**src/rtl/dffram_ctrl_pkg.sv**
```systemverilog
// Shared types and constants for the DFFRAM host controller.
//   ctrl_state_e : controller mode (boot LOAD, host RUN)
//   DFFRAM_AW    : default RAM word-address width
//   BE_FULL      : full-word byte write mask
package dffram_ctrl_pkg;
  typedef enum logic {LOAD, RUN} ctrl_state_e;
  localparam int         DFFRAM_AW = 12;
  localparam logic [3:0] BE_FULL   = 4'hF;
endpackage

```
**src/rtl/dffram_boot_loader.sv**
```systemverilog
// Boot byte-stream assembler. Packs little-endian bytes into 32-bit words and
// emits a one-cycle write strobe on every 4th byte.
//   CLK, RST            : clock, synchronous active-high reset
//   en                  : loader active (controller in LOAD, not in reset)
//   ld_valid_i/data/skip: boot byte stream and abort request
//   wr_stb/addr/data    : combinational word-write strobe to the RAM mux
//   done                : last word written or skip seen; leave LOAD next edge
module dffram_boot_loader #(
  parameter int AW         = 12,
  parameter int LOAD_WORDS = 4096
) (
  input  logic          CLK,
  input  logic          RST,
  input  logic          en,
  input  logic          ld_valid_i,
  input  logic [7:0]    ld_data_i,
  input  logic          ld_skip_i,
  output logic          wr_stb,
  output logic [AW-1:0] wr_addr,
  output logic [31:0]   wr_data,
  output logic          done
);
  localparam logic [AW-1:0] LAST_WORD = AW'(LOAD_WORDS - 1);

  logic [23:0]   asm_q;
  logic [1:0]    byte_cnt;
  logic [AW-1:0] word_cnt;
  logic          take;

  assign take    = en && ld_valid_i;
  assign wr_stb  = take && (byte_cnt == 2'd3);
  assign wr_addr = wr_stb ? word_cnt : '0;
  // The 4th byte goes straight onto the bus; only three are ever buffered.
  assign wr_data = wr_stb ? {ld_data_i, asm_q} : '0;
  assign done    = en && (ld_skip_i || (wr_stb && (word_cnt == LAST_WORD)));

  always_ff @(posedge CLK) begin
    if (RST) begin
      asm_q    <= '0;
      byte_cnt <= '0;
      word_cnt <= '0;
    end else if (en) begin
      if (take) begin
        asm_q    <= {ld_data_i, asm_q[23:8]};
        byte_cnt <= byte_cnt + 2'd1;
        if (wr_stb) word_cnt <= word_cnt + 1'b1;
      end
      // Skip drops any partial word; a coincident 4th byte was already written.
      if (ld_skip_i) begin
        asm_q    <= '0;
        byte_cnt <= '0;
      end
    end
  end
endmodule

```
**src/rtl/dffram_host_ctrl.sv**
```systemverilog
// DFFRAM initiator: boot loader in LOAD, Ibex-style req/gnt/rvalid host port
// in RUN. Drives the RAM's EN/WE/DI/A port and aligns responses with the
// RAM's one-cycle registered DO.
//   CLK, RST              : clock, synchronous active-high reset
//   ld_*                  : boot byte stream (ready only in LOAD)
//   boot_done_o           : high in RUN
//   data_*                : host request/response port
//   ram_en/we/di/a, ram_do: DFFRAM port
module dffram_host_ctrl
  import dffram_ctrl_pkg::*;
#(
  parameter int AW         = DFFRAM_AW,
  parameter int LOAD_WORDS = 4096,
  parameter bit BOOT_EN    = 1'b1
) (
  input  logic          CLK,
  input  logic          RST,
  input  logic          ld_valid_i,
  input  logic [7:0]    ld_data_i,
  input  logic          ld_skip_i,
  output logic          ld_ready_o,
  output logic          boot_done_o,
  input  logic          data_req_i,
  input  logic          data_we_i,
  input  logic [3:0]    data_be_i,
  input  logic [31:0]   data_addr_i,
  input  logic [31:0]   data_wdata_i,
  output logic          data_gnt_o,
  output logic          data_rvalid_o,
  output logic [31:0]   data_rdata_o,
  output logic          data_err_o,
  output logic          ram_en_o,
  output logic [3:0]    ram_we_o,
  output logic [31:0]   ram_di_o,
  output logic [AW-1:0] ram_a_o,
  input  logic [31:0]   ram_do_i
);
  localparam ctrl_state_e INIT_STATE = BOOT_EN ? LOAD : RUN;

  ctrl_state_e   state_q, state_d;
  logic          ld_en, ld_stb, ld_done;
  logic [AW-1:0] ld_addr;
  logic [31:0]   ld_data;
  logic          in_range, host_en;
  logic          rvld_q, err_q, rd_q;
  logic          unused_addr_lsb;

  assign unused_addr_lsb = ^data_addr_i[1:0];

  // Every externally visible strobe is held low during reset.
  assign ld_en       = (state_q == LOAD) && !RST;
  assign ld_ready_o  = ld_en;
  assign boot_done_o = (state_q == RUN);

  dffram_boot_loader #(.AW(AW), .LOAD_WORDS(LOAD_WORDS)) u_loader (
    .CLK        (CLK),
    .RST        (RST),
    .en         (ld_en),
    .ld_valid_i (ld_valid_i),
    .ld_data_i  (ld_data_i),
    .ld_skip_i  (ld_skip_i),
    .wr_stb     (ld_stb),
    .wr_addr    (ld_addr),
    .wr_data    (ld_data),
    .done       (ld_done)
  );

  assign in_range   = ((data_addr_i >> (AW + 2)) == 32'd0);
  assign data_gnt_o = (state_q == RUN) && data_req_i && !RST;
  assign host_en    = data_gnt_o && in_range;

  always_ff @(posedge CLK) begin
    if (RST) state_q <= INIT_STATE;
    else     state_q <= state_d;
  end

  always_comb begin
    state_d  = state_q;
    ram_en_o = 1'b0;
    ram_we_o = 4'h0;
    ram_di_o = '0;
    ram_a_o  = '0;
    if (ld_done) state_d = RUN;
    // Loader and host are mutually exclusive by state, so order is arbitrary.
    if (ld_stb) begin
      ram_en_o = 1'b1;
      ram_we_o = BE_FULL;
      ram_di_o = ld_data;
      ram_a_o  = ld_addr;
    end else if (host_en) begin
      ram_en_o = 1'b1;
      ram_we_o = data_we_i ? data_be_i : 4'h0;
      ram_di_o = data_wdata_i;
      ram_a_o  = data_addr_i[AW+1:2];
    end
  end

  // Response stage lines up with the RAM's registered DO.
  always_ff @(posedge CLK) begin
    if (RST) begin
      rvld_q <= 1'b0;
      err_q  <= 1'b0;
      rd_q   <= 1'b0;
    end else begin
      rvld_q <= data_gnt_o;
      err_q  <= data_gnt_o && !in_range;
      rd_q   <= host_en && !data_we_i;
    end
  end

  assign data_rvalid_o = rvld_q && !RST;
  assign data_err_o    = err_q && !RST;
  assign data_rdata_o  = (rd_q && !RST) ? ram_do_i : 32'd0;
endmodule

```
**config.mk**
```make
export PLATFORM = asap7
export DESIGN_NAME = dffram_host_ctrl
export DESIGN_NICKNAME = d
export VERILOG_FILES = /design/src/rtl/dffram_ctrl_pkg.sv /design/src/rtl/dffram_boot_loader.sv /design/src/rtl/dffram_host_ctrl.sv
export SDC_FILE = /design/constraint.sdc
export NUM_CORES = 1
export LEC_CHECK = 0
export ABC_AREA = 1
export ABC_CLOCK_PERIOD_IN_PS = 210
export BUFFER_PORTS_ARGS = -buffer_cell BUFx3_ASAP7_75t_R
export CORE_MARGIN = 1
export CORE_UTILIZATION = 47
export CORNER = BC
export DETAILED_ROUTE_END_ITERATION = 7
export GPL_TIMING_DRIVEN = 0
export HOLD_SLACK_MARGIN = 15.0
export PLACE_DENSITY_LB_ADDON = 0.05
export SYNTH_ARGS = -nofsm -noshare
export SYNTH_HDL_FRONTEND = slang
export SYNTH_SLANG_ARGS = --single-unit
```
**constraint.sdc**
```tcl
# times in ps, capacitances in fF
create_clock -name CLK -period 210 [get_ports CLK]
set_clock_uncertainty 10 [all_clocks]
set_input_delay 31.5 -clock CLK [delete_from_list [all_inputs] [get_ports CLK]]
set_output_delay 31.5 -clock CLK [all_outputs]
set_load 1 [all_outputs]
```
==> results.ini, run 1 <==
[outcome]
outcome = complete, but fails checks
violations = setup timing

[pwr]
p_switching_mw = 0.166
p_per_area_mw_per_mm2 = 8760
switching_share = 0.256
p_comb_frac = 0.216
power_mw = 0.652
seqPwrFrac = 0.468
p_clk_frac = 0.316
leakage_nw = 58.3
p_int_mw = 0.485
ir_drop_uv = 3650

[die]
die_h_um = 12.0
design.portCount = 200
coreArea_sq_um = 96.6
die_x_um = 12.0
start_util = 0.486
rows = 36
dieArea_sq_um = 144

[synthesis]
synth.distinct_cells = 21
synth_top_cell_by_area = DFFHQNx1
ys_seq_area_frac = 0.261
synth_area_sq_um = 47.0
ys.flop_type = DFFHQNx1
netlist_top_cells_area = DFFHQNx1, OAI21x1, NAND2x1
syn-num-nets = 555
synthesis.instances = 441
synth_seq_cells = 42
yosys_warnings = 1
yosysMostFrequentCell = INVx1
syn_area_per_cell_sq_um = 0.106
synth.top_cell.area_share = 0.261
synthTopCellsByCount = INVx1, NAND2x1, OAI21x1
ys_async_sr_fraction = 0

[clocking]
clockBufferDepth = 2
clkLatencyLatePin_ps = 42
cts_tree = done
cts.clk_slew.worst_paths_ps = 31
cts.sinks = 42
cts-buffers-inserted = 5
cts-root-buf = BUFx2
htree_levels = 2

[worst_setup_path]
cp.required_ps = 169
cp_max_fo = 6
max_stage_delay_ps = 44
startpoint_type = flop
cp_cell_sequence = INVx3 -> NOR2x2 -> INVx3 -> NOR2x2 -> BUFx12f -> BUFx6f -> NAND2x1 -> OAI21x1 -> BUFx3
worstPathArrival_ps = 205
crit_slowest_cell = DFFHQNx1
path_class = reg2out
cp-end-kind = output port

[detailed_routing]
post-route-drc-count = 0
antenna_left = 0
wl_um = 1300
vias = 4401
wl_m2_um = 419
route.detailed.wl_per_inst_um = 1.70
via_per_inst = 5.75
wl_m4_um = 178
drt_iter0_drc = 43
drt_first_pass_iters = 4
wl_m3_um = 594

[finish]
design_area_sq_um = 74.4
syn2layout_area_growth_pct = 58.3
n_antenna_cell = 0
multi_input_area_sq_um = 30.3
fillers = 509
seqCellArea_sq_um = 12.2
drive_gt1_frac = 0.577
nNetsFinal = 806

[timing]
finalCritPeriodShare = 1.17
drv_slew = 0
max_freq_mhz = 4060
fin_crit_ps = 247
setup_viol = 49
relSlewSlack = 0.844
worst_pin_slew_ps = 50.0
layout_setup_ws_ps = -36.5
hold_viol_final = 0
grt_setup_unrepaired = yes

[placement]
io_buffers = 195
hpwl_um = 1040
placed_cell_area_sq_um = 66.1
post-place-ws_ps = -9.77
place_congestion = 0.625

[global_route]
grt_use_total = 0.106
grt-ovfl-total = 0
grt_pass1_wl_um = 2040
grt_pass1_vias = 4509
grt_max_degree = 14

[run]
drv_cap = 0

[worst_hold_path]
hold_path.class = in2reg

==> cells by family (layout without fill, tap and decap cells) <==
kind of cell	Yosys count	after routing	share of synthesized area
AOI/OAI and AO/OA	90	90	0.212
buffers and inverters	112	363	0.140
DFF	42	42	0.261
and+or+nand+nor	197	198	0.387
==> worst max-delay path, delay by kind of cell (launching register included) <==
family          cells  cell delay [ps]
compound gates      1                9
buf+inv             5               69
flops               1               44
simple gates        3               37
==> repair_timing <==
item / in CTS / in global routing
setup buffers: 21 / 2
endpoints found under the setup margin: 49 / 49
endpoints found under the hold margin: 16 / 1
hold buffers: 17 / 1
cloned: 4 / 4
gates resized for setup: 33 / 24
pin swaps: 4 / 6
==> metal layers <==
layer | global-route usage | up-vias | part of all wire
M7 | 0 | - | 0
M6 | 0 | 0 | 0
M5 | 0.0527 | 0 | 0.081
M4 | 0.0687 | 117 | 0.14
M3 | 0.209 | 301 | 0.46
M2 | 0.192 | 2130 | 0.32
M1 | - | 1853 | -
==> sequential cells by signal (all words and copies together), names as in the netlist <==
signal             cells
u_loader.asm_q        24
u_loader.word_cnt     12
u_loader.byte_cnt      2
boot_done_o            1
err_q                  1
rd_q                   1
rvld_q                 1
==> worst paths after layout <==
path	from	to	slack, ps	cells after the start
setup / recovery	boot_done_o$_SDFFE_PP0P_	ram_a_o[6]	-37	9
hold reg to reg	u_loader.word_cnt[9]$_SDFFE_PP0P_	u_loader.word_cnt[9]$_SDFFE_PP0P_	31	1
setup reg to reg	boot_done_o$_SDFFE_PP0P_	u_loader.asm_q[20]$_SDFFE_PP0P_	5	8
hold / removal	ld_data_i[0]	u_loader.asm_q[16]$_SDFFE_PP0P_	18	4
==> final cells by class <==
class | count | share of cell area
Inverter | 85 | 0.0510
Tap cell | 72 | 0.0282
Buffer | 27 | 0.0418
Sequential cell | 42 | 0.165
Multi-Input combinational cell | 288 | 0.407
Clock buffer | 7 | 0.0112
Clock inverter | 1 | 0.000980
Timing Repair Buffer | 243 | 0.295
==> power by group through the flow <==
stage	registers, mW	logic [mW]	clock network (mW)
5_1_grt	0.305	0.147	0.214
6_report	0.305	0.141	0.206
2_1_floorplan	0.317	0.0508	0
4_1_cts	0.305	0.139	0.206
3_3_place_gp	0.317	0.122	0
3_5_place_dp	0.317	0.124	0
==> placed cells by master, fill, tap and decap left out, drive strengths merged <==
cell	Yosys	final
OA211	1	1
AND4	1	1
NOR3	4	4
AO21	2	2
BUF	27	277
OAI21	52	52
AND3	39	39
INV	85	86
DFFHQN	42	42
AND2	51	51
OR2	4	4
AOI21	3	3
NOR2	33	33
NAND2	58	58
OA21	32	32
NAND3	7	8
==> stage by stage <==
stage	std cells	utilization	TNS [ps]	hold WS (ps)
floorplan	441	-	0	22.1
global placement	708	0.685	-317	29.1
detailed placement	708	0.685	-309	29.3
CTS	758	0.750	-1586	15.8
global route	765	0.770	-1984	15.8
finish	765	0.770	-1575	17.9
No activity file was read; power rests on OpenSTA's default activity.
==> run 2: changes to the inputs <==
--- a/config.mk
+++ b/config.mk
@@ -11,10 +11,12 @@
 export CORE_MARGIN = 1
 export CORE_UTILIZATION = 47
 export CORNER = BC
+export CTS_BUF_LIST = BUFx16f_ASAP7_75t_R
 export DETAILED_ROUTE_END_ITERATION = 7
 export GPL_TIMING_DRIVEN = 0
 export HOLD_SLACK_MARGIN = 15.0
 export PLACE_DENSITY_LB_ADDON = 0.05
+export RECOVER_POWER = 50
 export SYNTH_ARGS = -nofsm -noshare
 export SYNTH_HDL_FRONTEND = slang
 export SYNTH_SLANG_ARGS = --single-unit
==> constraint.sdc (replaced) <==
# times in ps, capacitances in fF
create_clock -name CLK -period 210 [get_ports CLK]
set_clock_uncertainty 10 [all_clocks]
set_input_delay 31.5 -clock CLK [delete_from_list [all_inputs] [get_ports CLK]]
set_output_delay 31.5 -clock CLK [all_outputs]
set_load 10 [all_outputs]
==> run 2 against run 1 <==
  * Total power is 30% higher
  * Cell count shrank 1.7%
  * The flow still finishes with violations (setup timing)
  * Register-to-register slack worse by 2 ps
  * Flip-flop and latch count stayed put
  * Non-clock buffer count fell by 12
  * Critical path depth decreased by 1
==> results.ini, run 2 (synthesis results as in run 1) <==
[outcome]
outcome = complete, but fails checks
violations = setup timing

[global_route]
grt_pass1_vias = 4584  ; +1.7%
grt-ovfl-total = 0  ; unchanged
grt_use_total = 0.111  ; +0.00534
grt_max_degree = 14  ; unchanged
grt_pass1_wl_um = 2110  ; +3.5%

[pwr]
power_mw = 0.845  ; +30%
seqPwrFrac = 0.366  ; -0.102
p_clk_frac = 0.467  ; +0.151
leakage_nw = 62.2  ; +6.7%
p_int_mw = 0.649  ; +34%
ir_drop_uv = 5660  ; +55%
p_switching_mw = 0.196  ; +17%
p_comb_frac = 0.167  ; -0.049
switching_share = 0.232  ; -0.0239
p_per_area_mw_per_mm2 = 11100  ; +26%

[timing]
layout_setup_ws_ps = -26.8  ; +9.73 ps
fin_crit_ps = 237  ; -9.73 ps
setup_tns_ps = -1144  ; +432 ps
max_freq_mhz = 4220  ; +4.1%
relSlewSlack = 0.853  ; +0.00956
grt_setup_unrepaired = yes
worst_pin_slew_ps = 46.9  ; -3.06 ps
drv_slew = 0  ; unchanged
finalCritPeriodShare = 1.13  ; -0.0463
setup_viol = 49  ; unchanged
hold_viol_final = 0  ; unchanged

[detailed_routing]
route.detailed.wl_per_inst_um = 1.78  ; +4.9%
wl_um = 1340  ; +3.1%
drt_iter0_drc = 66  ; +53%
vias = 4468  ; +1.5%
via_per_inst = 5.94  ; +3.3%
post-route-drc-count = 0  ; unchanged
antenna_left = 0  ; unchanged
drt_first_pass_iters = 4  ; unchanged

[clocking]
clkLatencyLatePin_ps = 32  ; -10 ps
cts.sinks = 42  ; unchanged
htree_levels = 2  ; unchanged
cts_tree = done
cts.clk_slew.worst_paths_ps = 9  ; -22 ps
clockBufferDepth = 2  ; unchanged
cts-root-buf = BUFx16f
cts-buffers-inserted = 5  ; unchanged

[worst_setup_path]
path_class = reg2out
critical_path.reg2reg.endpoint = u_loader.asm_q[20]$_SDFFE_PP0P_
reg2reg_slack_ps = 4  ; -2 ps
startpoint = u_loader.byte_cnt[0]$_SDFFE_PP0P_
reg2reg_depth = 9  ; +1
worstPathArrival_ps = 195  ; -10 ps
cp.required_ps = 169  ; about the same
cp-end-kind = output port
cp_max_fo = 6  ; unchanged
r2r_start = boot_done_o$_SDFFE_PP0P_
crit_end = ram_di_o[17]
startpoint_type = flop

[finish]
drive_gt1_frac = 0.568  ; -0.00955
largest_reg_flops = 24  ; unchanged
mostFrequentLayoutCell = BUFx3
fin_util = 0.791  ; +0.0208
reg_top3 = u_loader.asm_q: 24 flops, u_loader.word_cnt: 12 flops, u_loader.byte_cnt: 2 flops
largest_register = u_loader.asm_q
nNetsFinal = 793  ; -1.6%
n_antenna_cell = 0  ; unchanged
final_cell_mix = BUFx3, INVx1, BUFx6f
syn2layout_area_growth_pct = 62.6

[worst_hold_path]
hold_path.class = in2reg

[run]
drv_cap = 0  ; unchanged

[die]
die_x_um = 12.0  ; unchanged
coreArea_sq_um = 96.6  ; unchanged
design.portCount = 200  ; unchanged
rows = 36  ; unchanged
dieArea_sq_um = 144  ; unchanged
start_util = 0.486  ; unchanged
die_h_um = 12.0  ; unchanged

[placement]
hpwl_um = 1040  ; about the same
io_buffers = 195  ; unchanged
post-place-ws_ps = -14.8  ; -5.00 ps
place_congestion = 0.567  ; -9.3%

## run 2: cell count changes in the layout (fill, tap and decap cells not counted), moves of 2 or more
cell     delta
BUFx6f     +33
BUFx12      -2
INVx1       +2
BUFx2      -16
BUFx16f     +6
BUFx3      -37
## run 2: final cells by class
cell class,instances,area [sq um]
timing repair buffer,232,23.3
clock buffer,6,1.92
buffer,26,3.02
sequential,42,12.2
multi-input combinational,287,29.9
clock inverter,2,0.117
fill,490,20.2
inverter,85,3.76
tap,72,2.10
## run 2: through the flow
stage                     hold slack, ps  area, sq um  cells
after floorplan                     22.1         47.5    441
after global placement              28.8         66.6    708
after detailed placement            30.8         66.6    708
after CTS                           16.3         75.4    742
after global routing                18.4         76.4    752
final                               17.9         76.4    752
## run 2: worst min-delay path by stage
| stage | from | slack, ps | cells after the start | end |
|---|---|---|---|---|
| after detailed placement | u_loader.word_cnt[9]$_SDFFE_PP0P_ | 31 | 1 | u_loader.word_cnt[9]$_SDFFE_PP0P_ |
| after global routing | ld_data_i[0] | 18 | 3 | u_loader.asm_q[16]$_SDFFE_PP0P_ |
| after global placement | u_loader.word_cnt[9]$_SDFFE_PP0P_ | 29 | 1 | u_loader.word_cnt[9]$_SDFFE_PP0P_ |
| after floorplan | data_req_i | 22 | 1 | rvld_q$_SDFF_PP0_ |
| final | data_we_i | 18 | 3 | rd_q$_SDFF_PP0_ |
| after CTS | data_we_i | 16 | 3 | rd_q$_SDFF_PP0_ |
## run 2: critical path: stages (launching register included)
cell and delay, ps:
DFFHQNx1 41, NOR2x1 13, NAND2x1 17, NOR2x2 16
BUFx12f 19, BUFx12f 15, NAND2x2 9, OAI21x1 10
BUFx6f 17
## run 2: layer usage
metal / up-vias / wire [um] / track usage
M4: 135 / 147 / 0.0540
M6: 6 / 6 / 0.00521
M1: 1827 / - / -
M3: 306 / 658 / 0.230
M7: - / 0 / 0
M5: 4 / 123 / 0.0617
M2: 2190 / 401 / 0.196
## run 2: power groups by stage
stage / clock network, mW / registers (mW) / logic, mW
final: 0.394 / 0.309 / 0.141
after global routing: 0.404 / 0.308 / 0.147
after CTS: 0.395 / 0.309 / 0.141
after detailed placement: 0 / 0.317 / 0.130
after global placement: 0 / 0.317 / 0.128
after floorplan: 0 / 0.317 / 0.0567
## run 2: timing repair
| item | in CTS | in global routing |
|---|---|---|
| endpoints found under the setup margin | 49 | 49 |
| hold buffers | 5 | 0 |
| cloned | 4 | 1 |
| pin swaps | 7 | 9 |
| setup buffers | 17 | 11 |
| gates resized for setup | 115 | 9 |
| endpoints found under the hold margin | 8 | 0 |
==> run 3: changes to the inputs <==
--- a/config.mk
+++ b/config.mk
@@ -8,6 +8,7 @@
 export ABC_AREA = 1
 export ABC_CLOCK_PERIOD_IN_PS = 210
 export BUFFER_PORTS_ARGS = -buffer_cell BUFx3_ASAP7_75t_R
+export CORE_ASPECT_RATIO = 0.8
 export CORE_MARGIN = 1
 export CORE_UTILIZATION = 47
 export CORNER = BC
==> constraint.sdc (replaced) <==
# times in ps, capacitances in fF
create_clock -name CLK -period 210 [get_ports CLK]
set_clock_uncertainty 10 [all_clocks]
set_input_delay 0 -clock CLK [delete_from_list [all_inputs] [get_ports CLK]]
set_output_delay 0 -clock CLK [all_outputs]
set_load 10 [all_outputs]
==> run 3 against run 2 <==
  * The run now ends clean
  * Clock power fell by 11%
  * Count of clock-buffer cells in the layout down 1
  * Flip-flop and latch count did not move
  * Non-clock buffer count is 32 higher
  * Wire length grew 1.2%
  * Via count is 2.8% higher
  * Setup slack improved by 28 ps
  * Critical path type unchanged
  * Critical endpoint is now ram_di_o[8]
  * Largest cell class unchanged
==> results.ini, run 3 (synthesis results as in run 1) <==
[finish]
mostFrequentLayoutCell = BUFx3
design_area_sq_um = 77.8  ; +1.9%
layout.cells.non_filler = 776  ; +3.2%
n_antenna_cell = 0  ; unchanged
fin_util = 0.809  ; +0.0187
nNetsFinal = 825  ; +4.0%
largest_register = u_loader.asm_q
final_cell_mix = BUFx3, INVx1, BUFx2
largest_reg_flops = 24  ; unchanged
reg_top3 = u_loader.asm_q: 24 flops, u_loader.word_cnt: 12 flops, u_loader.byte_cnt: 2 flops
syn2layout_area_growth_pct = 65.7
drive_gt1_frac = 0.587  ; +0.0194

[timing]
setup_viol = 0  ; -100%
setup_tns_ps = 0  ; +1144 ps
grt_setup_unrepaired = yes
relSlewSlack = 0.855  ; +0.00111
layout_setup_ws_ps = 1.16  ; +28.0 ps
drv_slew = 0  ; unchanged
finalCritPeriodShare = 0.994  ; -0.133
worst_pin_slew_ps = 46.6  ; -0.355 ps
fin_crit_ps = 209  ; -28.0 ps
max_freq_mhz = 4790  ; +13%
hold_viol_final = 0  ; unchanged

[worst_setup_path]
reg2reg_slack_ps = 5  ; about the same
cp.required_ps = 200  ; +32 ps
worstPathArrival_ps = 199  ; +4 ps
cp_max_fo = 8  ; +2
startpoint_type = flop
path_class = reg2out
cp-end-kind = output port

[pwr]
leakage_nw = 62.3  ; +0.11%
ir_drop_uv = 7410  ; +31%
p_per_area_mw_per_mm2 = 10500  ; -5.2%

[clocking]
htree_levels = 2  ; unchanged
clockBufferDepth = 2  ; unchanged
cts-root-buf = BUFx16f
clkLatencyLatePin_ps = 32  ; about the same
cts.sinks = 42  ; unchanged
cts_tree = done
cts-buffers-inserted = 5  ; unchanged
cts.clk_slew.worst_paths_ps = 9  ; about the same

[placement]
placed_cell_area_sq_um = 65.9  ; -1.1%
dp_cells = 700  ; -1.1%
place_congestion = 0.574  ; +1.1%
hpwl_um = 1040  ; about the same
io_buffers = 195  ; unchanged
post-place-ws_ps = 12.7  ; +27.4 ps

[die]
design.portCount = 200  ; unchanged
die_h_um = 10.9  ; -8.8%
rows = 32  ; -11%
coreArea_sq_um = 96.1  ; -0.48%
start_util = 0.489  ; +0.00236
dieArea_sq_um = 144  ; +0.18%
die_x_um = 13.2  ; +9.8%

[global_route]
grt_use_total = 0.111  ; -0.000480
grt_pass1_vias = 4667  ; +1.8%
grt-ovfl-total = 0  ; unchanged
grt_pass1_wl_um = 2100  ; -0.71%
grt_max_degree = 14  ; unchanged

[detailed_routing]
wl_m2_um = 478  ; +19%
wl_m3_um = 610  ; -7.3%
route.detailed.wl_per_inst_um = 1.74  ; -1.9%
wl_um = 1350  ; +1.2%
wl_m4_um = 180  ; +22%
drt_iter0_drc = 68  ; +3.0%
antenna_left = 0  ; unchanged
drt_first_pass_iters = 4  ; unchanged
post-route-drc-count = 0  ; unchanged
via_per_inst = 5.92  ; -0.38%
vias = 4593  ; +2.8%

[worst_hold_path]
hold_path.class = in2reg

[outcome]
outcome = completed

[run]
drv_cap = 0  ; unchanged

## run 3: cell types whose count changed in the layout (fill, tap and decap cells not counted)
cell     before  now
BUFx4f        1    6
AND3x2        1    0
BUFx12f       5    6
BUFx2        20   63
BUFx6f       53   42
NAND2x2      26   27
BUFx3       178  173
NAND2x1      32   31
BUFx4         1    0
AND3x1       38   39
INVx5         0    1
BUFx16f       6    5
## run 3: repair_timing
| action | CTS | global route |
|---|---|---|
| hold endpoints to repair | 27 | 0 |
| gates cloned | 1 | 4 |
| hold buffers | 48 | 0 |
| endpoints found under the setup margin | 49 | 51 |
| gates resized for setup | 58 | 56 |
| setup buffers | 7 | 8 |
| pin swaps | 4 | 12 |
## run 3: worst paths after layout
check | endpoint | from | cells past startpoint
worst max-delay path | ram_di_o[8] | boot_done_o$_SDFFE_PP0P_ | 7
worst max register to register | u_loader.asm_q[17]$_SDFFE_PP0P_ | boot_done_o$_SDFFE_PP0P_ | 8
worst min register to register | u_loader.word_cnt[9]$_SDFFE_PP0P_ | u_loader.word_cnt[9]$_SDFFE_PP0P_ | 1
worst min-delay path | u_loader.word_cnt[4]$_SDFFE_PP0P_ | RST | 5
## run 3: per-stage QoR
step | hold WS (ps) | power (mW)
floorplan | -9.44 | 0.373
global placement | 1.71 | 0.444
detailed placement | 2.16 | 0.446
CTS | 15.3 | 0.811
global route | 17.7 | 0.829
finish | 17.7 | 0.816
## run 3: cell type report
class / count / area, sq um
Multi-Input combinational cell: 287 / 30.0
Timing Repair Buffer: 263 / 25.0
Fill cell: 449 / 18.3
Sequential cell: 42 / 12.2
Inverter: 85 / 3.78
Buffer: 27 / 3.11
Tap cell: 64 / 1.87
Clock buffer: 5 / 1.60
Clock inverter: 3 / 0.204
## run 3: layer usage
metal,track usage,vias to the layer above,share of wire
M1,-,1891,-
M2,0.212,2291,0.35
M3,0.221,317,0.45
M4,0.0670,94,0.13
M5,0.0443,0,0.062
M6,0,0,0
M7,0,-,0
## run 3: critical path, stage by stage (launching register included)
cell and delay, ps:
DFFHQNx1 40, INVx3 12, AND3x1 19, BUFx3 16, NAND3x2 18, BUFx3 26, OAI21x1 10, BUFx3 22
## run 3: power breakdown
part,internal [mW],switching [mW]
Sequential,0.308,0.00137
Combinational,0.0871,0.0671
Clock,0.223,0.129
Total,0.618,0.198
